==> config.mk <==
export PLATFORM = ihp-sg13g2
export DESIGN_NAME = spike_event_logger
export DESIGN_NICKNAME = d
export VERILOG_FILES = /design/src/rtl/spike_event_logger.sv
export SDC_FILE = /design/constraint.sdc
export NUM_CORES = 1
export LEC_CHECK = 0
export BUFFER_PORTS_ARGS = -buffer_cell sg13g2_buf_2
export CAP_MARGIN = 30
export CORE_AREA = 22 22 139 113
export CTS_BUF_LIST = sg13g2_buf_4 sg13g2_buf_8
export DETAILED_ROUTE_END_ITERATION = 6
export DIE_AREA = 0 0 161 135
export PLACE_DENSITY = 0.79
export SETUP_SLACK_MARGIN = 0.3
export SLEW_MARGIN = 20
export SYNTH_ARGS = -nofsm -noshare
export SYNTH_HDL_FRONTEND = slang
export SYNTH_SLANG_ARGS = --single-unit
==> constraint.sdc <==
create_clock -name clk -period 1.1 [get_ports clk]
set_input_delay 0.165 -clock clk [delete_from_list [all_inputs] [get_ports clk]]
set_output_delay 0.165 -clock clk [all_outputs]
set_load 0.02 [all_outputs]
==> src/rtl/spike_event_logger.sv <==
// Timestamps rising edges of a spike line and queues {wrap, ts} events in a small FIFO.
// Events that arrive while the FIFO is full are counted in a saturating drop counter.
module spike_event_logger #(
  parameter int TS_W  = 8,
  parameter int DEPTH = 4
) (
  input  logic                     clk,
  input  logic                     reset_n,
  input  logic                     enable,
  input  logic                     spike_in,
  input  logic                     evt_ready,
  output logic                     evt_valid,
  output logic [TS_W-1:0]          evt_ts,
  output logic                     evt_wrap,
  output logic [$clog2(DEPTH):0]   fifo_count,
  output logic [7:0]               drop_cnt
);

  localparam int AW = $clog2(DEPTH);
  localparam int CW = AW + 1;

  typedef struct packed {
    logic            wrap;
    logic [TS_W-1:0] ts;
  } evt_t;

  evt_t            mem_q [DEPTH];
  logic [AW-1:0]   rd_ptr_q, rd_ptr_d, wr_ptr_q, wr_ptr_d;
  logic [CW-1:0]   cnt_q, cnt_d;
  logic [TS_W-1:0] ts_q, ts_d;
  logic            spike_prev_q;
  logic            wrap_pend_q, wrap_pend_d;
  logic [7:0]      drop_q, drop_d;

  logic full, pop, det, push, drop, ts_wrap;
  evt_t head;

  assign evt_valid = (cnt_q != '0);
  assign full      = (cnt_q == CW'(DEPTH));
  assign pop       = evt_valid & evt_ready;
  assign det       = enable & spike_in & ~spike_prev_q;
  // A full FIFO still accepts the event when the head leaves on the same edge.
  assign push      = det & (~full | pop);
  assign drop      = det & ~push;
  assign ts_wrap   = enable & (&ts_q);

  always_comb begin
    ts_d        = ts_q;
    wrap_pend_d = wrap_pend_q;
    rd_ptr_d    = rd_ptr_q;
    wr_ptr_d    = wr_ptr_q;
    cnt_d       = cnt_q;
    drop_d      = drop_q;
    if (enable) ts_d = ts_q + TS_W'(1);
    // A wrap on the write edge belongs to the next event, so it wins over the clear.
    if (ts_wrap)   wrap_pend_d = 1'b1;
    else if (push) wrap_pend_d = 1'b0;
    if (push) wr_ptr_d = wr_ptr_q + AW'(1);
    if (pop)  rd_ptr_d = rd_ptr_q + AW'(1);
    cnt_d = cnt_q + CW'(push) - CW'(pop);
    if (drop && drop_q != 8'hFF) drop_d = drop_q + 8'd1;
  end

  always_ff @(posedge clk) begin
    if (!reset_n) begin
      ts_q         <= '0;
      spike_prev_q <= 1'b0;
      wrap_pend_q  <= 1'b0;
      rd_ptr_q     <= '0;
      wr_ptr_q     <= '0;
      cnt_q        <= '0;
      drop_q       <= '0;
    end else begin
      ts_q         <= ts_d;
      spike_prev_q <= spike_in;
      wrap_pend_q  <= wrap_pend_d;
      rd_ptr_q     <= rd_ptr_d;
      wr_ptr_q     <= wr_ptr_d;
      cnt_q        <= cnt_d;
      drop_q       <= drop_d;
    end
  end

  always_ff @(posedge clk) begin
    if (reset_n && push) mem_q[wr_ptr_q] <= '{wrap: wrap_pend_q, ts: ts_q};
  end

  assign head       = mem_q[rd_ptr_q];
  assign evt_ts     = evt_valid ? head.ts : '0;
  assign evt_wrap   = evt_valid ? head.wrap : 1'b0;
  assign fifo_count = cnt_q;
  assign drop_cnt   = drop_q;

endmodule

==> results.cfg, run 1 <==
[layout]
fin_cells = 407
area_growth_pct = 40.7
fin_util = 0.764
antenna_cells = 0
fin_area_sq_um = 7750
drive_gt1_frac = 0.312
nets = 399

[detailed_routing]
vias = 2204
drt-total-wl_mm = 9.80
drtIter0Drc = 73
wl_metal3_mm = 3.99
vias_per_cell = 5.42
detail-route-antenna-nets = 0
first_pass_iters = 4
drc = 0
metal4_wirelength_microns = 157
drt-wirelength-per-cell_microns = 24.1
wl_metal2_mm = 5.63

[setup_path]
crit_path_frequent_cell = buf_8
end_kind = register
criticalPathCategory = reg -> reg
critPathLaunchType = register
critPathMaxStageDelay_ns = 0.19
crit_chain = buf_8 > buf_1 > buf_8 > buf_8 > nand2b_1 > nor4_2 > buf_2 > and4_1 > nor3_2
required_ns = 1.31
rrSetupSlack_ns = -0.15
slowest_stage = dfrbpq_2
cp_max_fo = 4
crit_arrival_ns = 1.47

[pwr]
peakVddDrop_mv = 6.18
power_density_nw_per_um2 = 680
power.leakage_nw = 227
power.total_mw = 5.27

[timing]
finalCritPeriodShare = 1.14
worst_slack_ns = -0.154
finalCriticalPeriod_ns = 1.25
drv_fanout = 1
fin_skew_ns = 0.00619
relSlewSlack = 0.925
fmax_ghz = 0.797
holdWs_ns = 0.0551
rsz0062_at_grt = yes
slew_viol_final = 0
finalSetupViolCount = 37
tightest_slew_ns = 0.189
final-hold-violation-count = 0

[place]
gp_congestion = 0.476
placed_cells = 348
place_hpwl_mm = 6.26
io_buffers = 25
place_area_sq_um = 6360

[clocking]
root_buffer = buf_4
cts_buffer_depth = 2
cts_tree = done
htree_levels = 4
cts_made_buffers = 17
path_clk_slew_ns = 0.03
clkLatencyLatePin_ns = 0.33
cts.sinks = 63

[yosys]
synth.top_cell.area_share = 0.560
synth.area.top_cells = dfrbpq_1 56%, mux2_1 13%, mux4_1 6.2%
ys_types = 35
yosysTopAreaCell = dfrbpq_1
yosysWarnings = 1
mappedNetlistArea_sq_um = 5510
syn_area_per_cell_sq_um = 22.6
syn_inst = 244
synth-seq-area-share = 0.560
ys_ff_latch = 63

[global_route]
use_metal4 = 0
grt_start_max_net_pins = 17
use_metal3 = 0.0956
overflow = 0
busiest_layer = Metal2
grt_pass1_vias = 2330
grt_pass1_wl_mm = 14.9
track_usage = 0.0626
antenna_found_initial = 0
metal2_usage = 0.164

[die]
num_io_pins = 26
die_w_microns = 161
core-area_sq_um = 10100
placementRows = 23
dieArea_sq_um = 21700
taps = 0
dieHeight_microns = 135
start_util = 0.543

[run]
drv_cap = 0

[run_status]
violations = fanout limit, setup timing
outcome = finished, violations left

[min_path]
worstHoldPathType = in -> reg
[report_power, final]
group	internal, mW	total (mW)	switching [mW]
clock	1.13	1.82	0.686
sequential	3.17	3.19	0.0198
combinational	0.143	0.261	0.118
[per-layer routing]
metal,part of all wire,vias to the layer above
Metal1,-,1169
Metal5,0.0024,-
Metal3,0.41,36
Metal4,0.016,2
Metal2,0.57,997
[metrics by stage]
stage	worst slack [ns]	setup TNS, ns
finish	-0.154	-2.18
CTS	-0.147	-1.39
global route	-0.218	-5.29
floorplan	0.0516	0
global placement	-0.103	-1.79
detailed placement	-0.147	-1.87
[worst max-delay path: cells and delay by family (launching register included)]
kind / cells / cell delay, ns
flip-flops: 1 / 0.19
buffers and inverters: 5 / 0.42
AND/OR/NAND/NOR: 4 / 0.52
[layout by cell type (no fill, tap or decap), types with 2 or more instances in the layout]
master	count
and2_1	7
tiehi	63
buf_1	23
nand4_1	4
a21oi_2	3
nand2_2	2
buf_2	16
a21oi_1	3
dfrbpq_2	18
buf_8	52
a21o_1	2
xnor2_1	6
buf_16	2
mux4_1	9
xor2_1	7
a221oi_1	2
nand3_1	9
inv_2	2
and4_1	2
nand2_1	4
o21ai_1	2
nor2_2	2
nand2b_1	2
nor3_2	5
mux2_1	40
dfrbpq_1	45
and2_2	9
nor4_2	5
buf_4	6
nor2_1	20
inv_1	22
nand3b_1	2
and4_2	2
[flip-flops by register name, indices dropped and copies added, names as in the netlist, named ones only]
register,flops
rd_ptr_q,2
fifo_count,3
ts_q,8
wr_ptr_q,2
wrap_pend_q,1
drop_cnt,8
spike_prev_q,1
mem_q,36
[timing repair]
action | 4_1_cts | 5_1_grt
hold buffers | 1 | 0
pin swaps | 21 | 14
hold endpoints to repair | 1 | 0
gates resized for setup | 63 | 24
setup endpoints to repair | 79 | 80
setup buffers | 20 | 6
[final timing paths]
path | start | to | cells past startpoint
setup / recovery | fifo_count[0]$_SDFF_PN0_ | drop_cnt[5]$_SDFFE_PN0P_ | 9
hold reg to reg | mem_q[3][5]$_DFFE_PP_ | mem_q[3][5]$_DFFE_PP_ | 1
hold / removal | reset_n | spike_prev_q$_SDFF_PN0_ | 2
setup reg to reg | fifo_count[0]$_SDFF_PN0_ | drop_cnt[5]$_SDFFE_PN0P_ | 9
[layout make-up]
cell class                      instances  area [sq um]
Multi-Input combinational cell        157          2310
Inverter                                9          52.6
Clock buffer                           17           392
Tie cell                               63           457
Sequential cell                        63          3120
Clock inverter                         15          81.6
Timing Repair Buffer                   83          1340
Fill cell                             359          2390
[synth_stat cells]
library cell and number:
a21o_1 2, a21oi_1 5, a21oi_2 1, a221oi_1 2, a22oi_1 1, and2_1 16, and3_1 1, and4_1 4
buf_1 5, buf_2 5, buf_4 3, buf_8 1, dfrbpq_1 63, inv_1 9, mux2_1 40, mux2_2 1
mux4_1 9, nand2_1 6, nand2b_1 2, nand3_1 9, nand3b_1 2, nand4_1 4, nor2_1 21, nor2_2 1
nor2b_2 1, nor3_1 6, nor4_1 1, nor4_2 4, o21ai_1 2, or3_1 1, or3_2 1, or4_1 1
tiehi 1, xnor2_1 6, xor2_1 7
[cell families (layout without fill, tap and decap cells)]
kind of cell,after synthesis,after routing,synth area share
and+or+nand+nor,81,81,0.145
other,1,63,0.00132
xor gates and xnor gates,13,13,0.0342
DFF,63,63,0.560
AOI/OAI and AO/OA,13,13,0.0260
muxes,50,50,0.198
buffers and inverters,23,124,0.0359
No activity file was read; power rests on OpenSTA's default activity.
==> run 2, diff against run 1 <==
--- a/config.mk
+++ b/config.mk
@@ -5,12 +5,13 @@
 export SDC_FILE = /design/constraint.sdc
 export NUM_CORES = 1
 export LEC_CHECK = 0
+export ABC_AREA = 1
 export BUFFER_PORTS_ARGS = -buffer_cell sg13g2_buf_2
 export CAP_MARGIN = 30
-export CORE_AREA = 22 22 139 113
+export CORE_AREA = 18 18 134 108
 export CTS_BUF_LIST = sg13g2_buf_4 sg13g2_buf_8
 export DETAILED_ROUTE_END_ITERATION = 6
-export DIE_AREA = 0 0 161 135
+export DIE_AREA = 0 0 152 126
 export PLACE_DENSITY = 0.79
 export SETUP_SLACK_MARGIN = 0.3
 export SLEW_MARGIN = 20
==> run 2 against run 1 <==
  * Clock skew about the same
  * Total power is 47% higher
  * Largest cell class unchanged
  * Setup slack worse by 0.10 ns
  * The flow still finishes with violations (fanout limit, setup timing)
==> results.cfg, run 2 <==
[layout]
multi_input_area_sq_um = 2270
most-common-layout-cells = 63 x tiehi, 54 x o21ai_1, 53 x inv_1
top_register = mem_q
final_common_cell = tiehi
nets = 533
seqCellArea_sq_um = 3120
largest_reg_flops = 36
fin_cells = 541
area_growth_pct = 55.3
antenna_cells = 0
fin_area_sq_um = 8370
drive_gt1_frac = 0.394
n_fill_cell = 325

[clocking]
cts_tree = done
root_buffer = buf_4
clkLatencyLatePin_ns = 0.34
htree_levels = 4
cts_made_buffers = 17
cts.sinks = 63
cts_buffer_depth = 2
path_clk_slew_ns = 0.03

[timing]
worst_slack_ns = -0.257
finalCritPeriodShare = 1.23
fmax_ghz = 0.737
drv_fanout = 1
rsz0062_at_grt = yes
slew_viol_final = 0
finalSetupViolCount = 49
relSlewSlack = 0.898
finalCriticalPeriod_ns = 1.36
fin_skew_ns = 0.00603
final-hold-violation-count = 0
tightest_slew_ns = 0.256

[die]
dieArea_sq_um = 19200
dieHeight_microns = 126
die_w_microns = 152
core-area_sq_um = 10100
start_util = 0.536
placementRows = 23
num_io_pins = 26
taps = 0

[yosys]
ys_types = 23
yosysTopAreaCell = dfrbpq_1
syn_inst = 343
yosysMostFrequentCell = dfrbpq_1
synth.area.top_cells = dfrbpq_1 57%, o21ai_1 9.1%, a21oi_1 7.4%
ys_ff_latch = 63
synth_common_cells = 63 x dfrbpq_1, 54 x o21ai_1, 49 x inv_1, 48 x nand2_1, 44 x a21oi_1
yosysWarnings = 1
mappedNetlistArea_sq_um = 5390
synth.top_cell.area_share = 0.573
syn_area_per_cell_sq_um = 15.7
synth-seq-area-share = 0.573
ys.flop_type = dfrbpq_1

[place]
io_buffers = 25
placed_cells = 454
place_area_sq_um = 6310
place_hpwl_mm = 6.70
gp_congestion = 0.464

[detailed_routing]
drtIter0Drc = 316
drt-wirelength-per-cell_microns = 25.9
detail-route-antenna-nets = 0
drt-total-wl_mm = 14.0
first_pass_iters = 4
drc = 0
vias_per_cell = 5.74
vias = 3104

[pwr]
power_density_nw_per_um2 = 928
power.leakage_nw = 193
p_int_mw = 5.78
p_seq_frac = 0.475
comb_power_share = 0.281
peakVddDrop_mv = 12.9
power.switching_mw = 1.98
clkPwrFrac = 0.244
switching_share = 0.255

[min_path]
hp-start = reset_n
holdPathStages = 3
worstHoldPathType = in -> reg
hold_end = ts_q[6]$_SDFFE_PN0P_

[setup_path]
rrSetupSlack_ns = -0.12
required_ns = 0.94
critPathLaunchType = register
cp_max_fo = 7
slowest_stage = dfrbpq_2
r2r-start = fifo_count[2]$_SDFF_PN0_
reg2reg_to = mem_q[1][3]$_DFFE_PP_
crit_arrival_ns = 1.19
crit_chain = buf_2 > a21oi_1 > o21ai_1 > a21oi_1 > buf_2
criticalPathCategory = reg -> out
r2r_cells = 13
critPathMaxStageDelay_ns = 0.23
end_kind = output port

[global_route]
grt_pass1_vias = 2797
grt_start_max_net_pins = 17
overflow = 0
track_usage = 0.0808
antenna_found_initial = 0
grt_pass1_wl_mm = 17.3

[run_status]
outcome = finished, violations left
violations = fanout limit, setup timing

[run]
drv_cap = 0
[run 2: cell types whose count changed after synthesis, sizes merged, moves of 14 or more]
cell and change:
nor2 +14, mux2 -41, inv +42, a21oi +39
o21ai +52, and2 -15, nand2 +46
[run 2: power groups by stage]
stage	clock network, mW	logic, mW	registers [mW]
after floorplan	0	0.766	3.67
after global placement	0	1.13	3.68
after CTS	1.85	1.79	3.67
after detailed placement	0	1.16	3.69
after global routing	2.01	2.32	3.71
final	1.89	2.18	3.69
[run 2: kinds of logic (layout without fill, tap and decap cells)]
logic type,count (synthesis),count (layout),synth area share
AO/OA/AOI/OAI,100,100,0.170
other,1,63,0.00135
XOR/XNOR,2,2,0.00539
flip-flops,63,63,0.573
buffers and inverters,61,197,0.0747
AND/OR/NAND/NOR,116,116,0.176
[run 2: area by class of cell]
type                       count  area share
sequential                    63       0.372
multi-input combinational    218       0.271
clock inverter                15     0.00976
inverter                      51      0.0416
tie                           63      0.0547
timing repair buffer         114       0.204
clock buffer                  17      0.0468
[run 2: stage by stage]
| step | hold slack (ns) | TNS (ns) | util | setup slack, ns | total power [mW] |
|---|---|---|---|---|---|
| after global routing | 0.0206 | -6.64 | 0.832 | -0.294 | 8.03 |
| after floorplan | 0.244 | 0 | - | 0.0533 | 4.44 |
| after detailed placement | 0.281 | -0.0221 | 0.628 | -0.00625 | 4.85 |
| final | 0.0275 | -3.20 | 0.832 | -0.257 | 7.77 |
| after global placement | 0.278 | 0 | 0.628 | 0.0149 | 4.81 |
| after CTS | 0.00650 | -1.06 | 0.777 | -0.128 | 7.31 |
[run 2: metal layers]
metal,global-route usage,part of all wire,routed length [microns],vias up
Metal1,-,-,-,1482
Metal2,0.218,0.54,7540,1443
Metal3,0.119,0.37,5180,179
Metal5,0,0,0,-
Metal4,0,0.092,1290,0
[run 2: critical path: cells and delay by family (launching register included)]
family	cells	cell delay, ns
flops	1	0.23
buf+inv	2	0.25
compound gates	3	0.37
[run 2: worst max-delay path by stage]
stage / from / endpoint
after detailed placement: spike_in / mem_q[0][5]$_DFFE_PP_
after CTS: register / evt_ts[5]
final: register / evt_ts[1]
after floorplan: fifo_count[2]$_SDFF_PN0_ / mem_q[0][8]$_DFFE_PP_
after global placement: spike_in / mem_q[0][3]$_DFFE_PP_
after global routing: register / evt_ts[1]
[run 2: repair_timing]
item                                    CTS  global route
setup buffers                            27            27
resized for setup                       125            51
hold buffers                              1             0
endpoints found under the setup margin   78            80
pin swaps                                19            15
hold endpoints to repair                  1             0
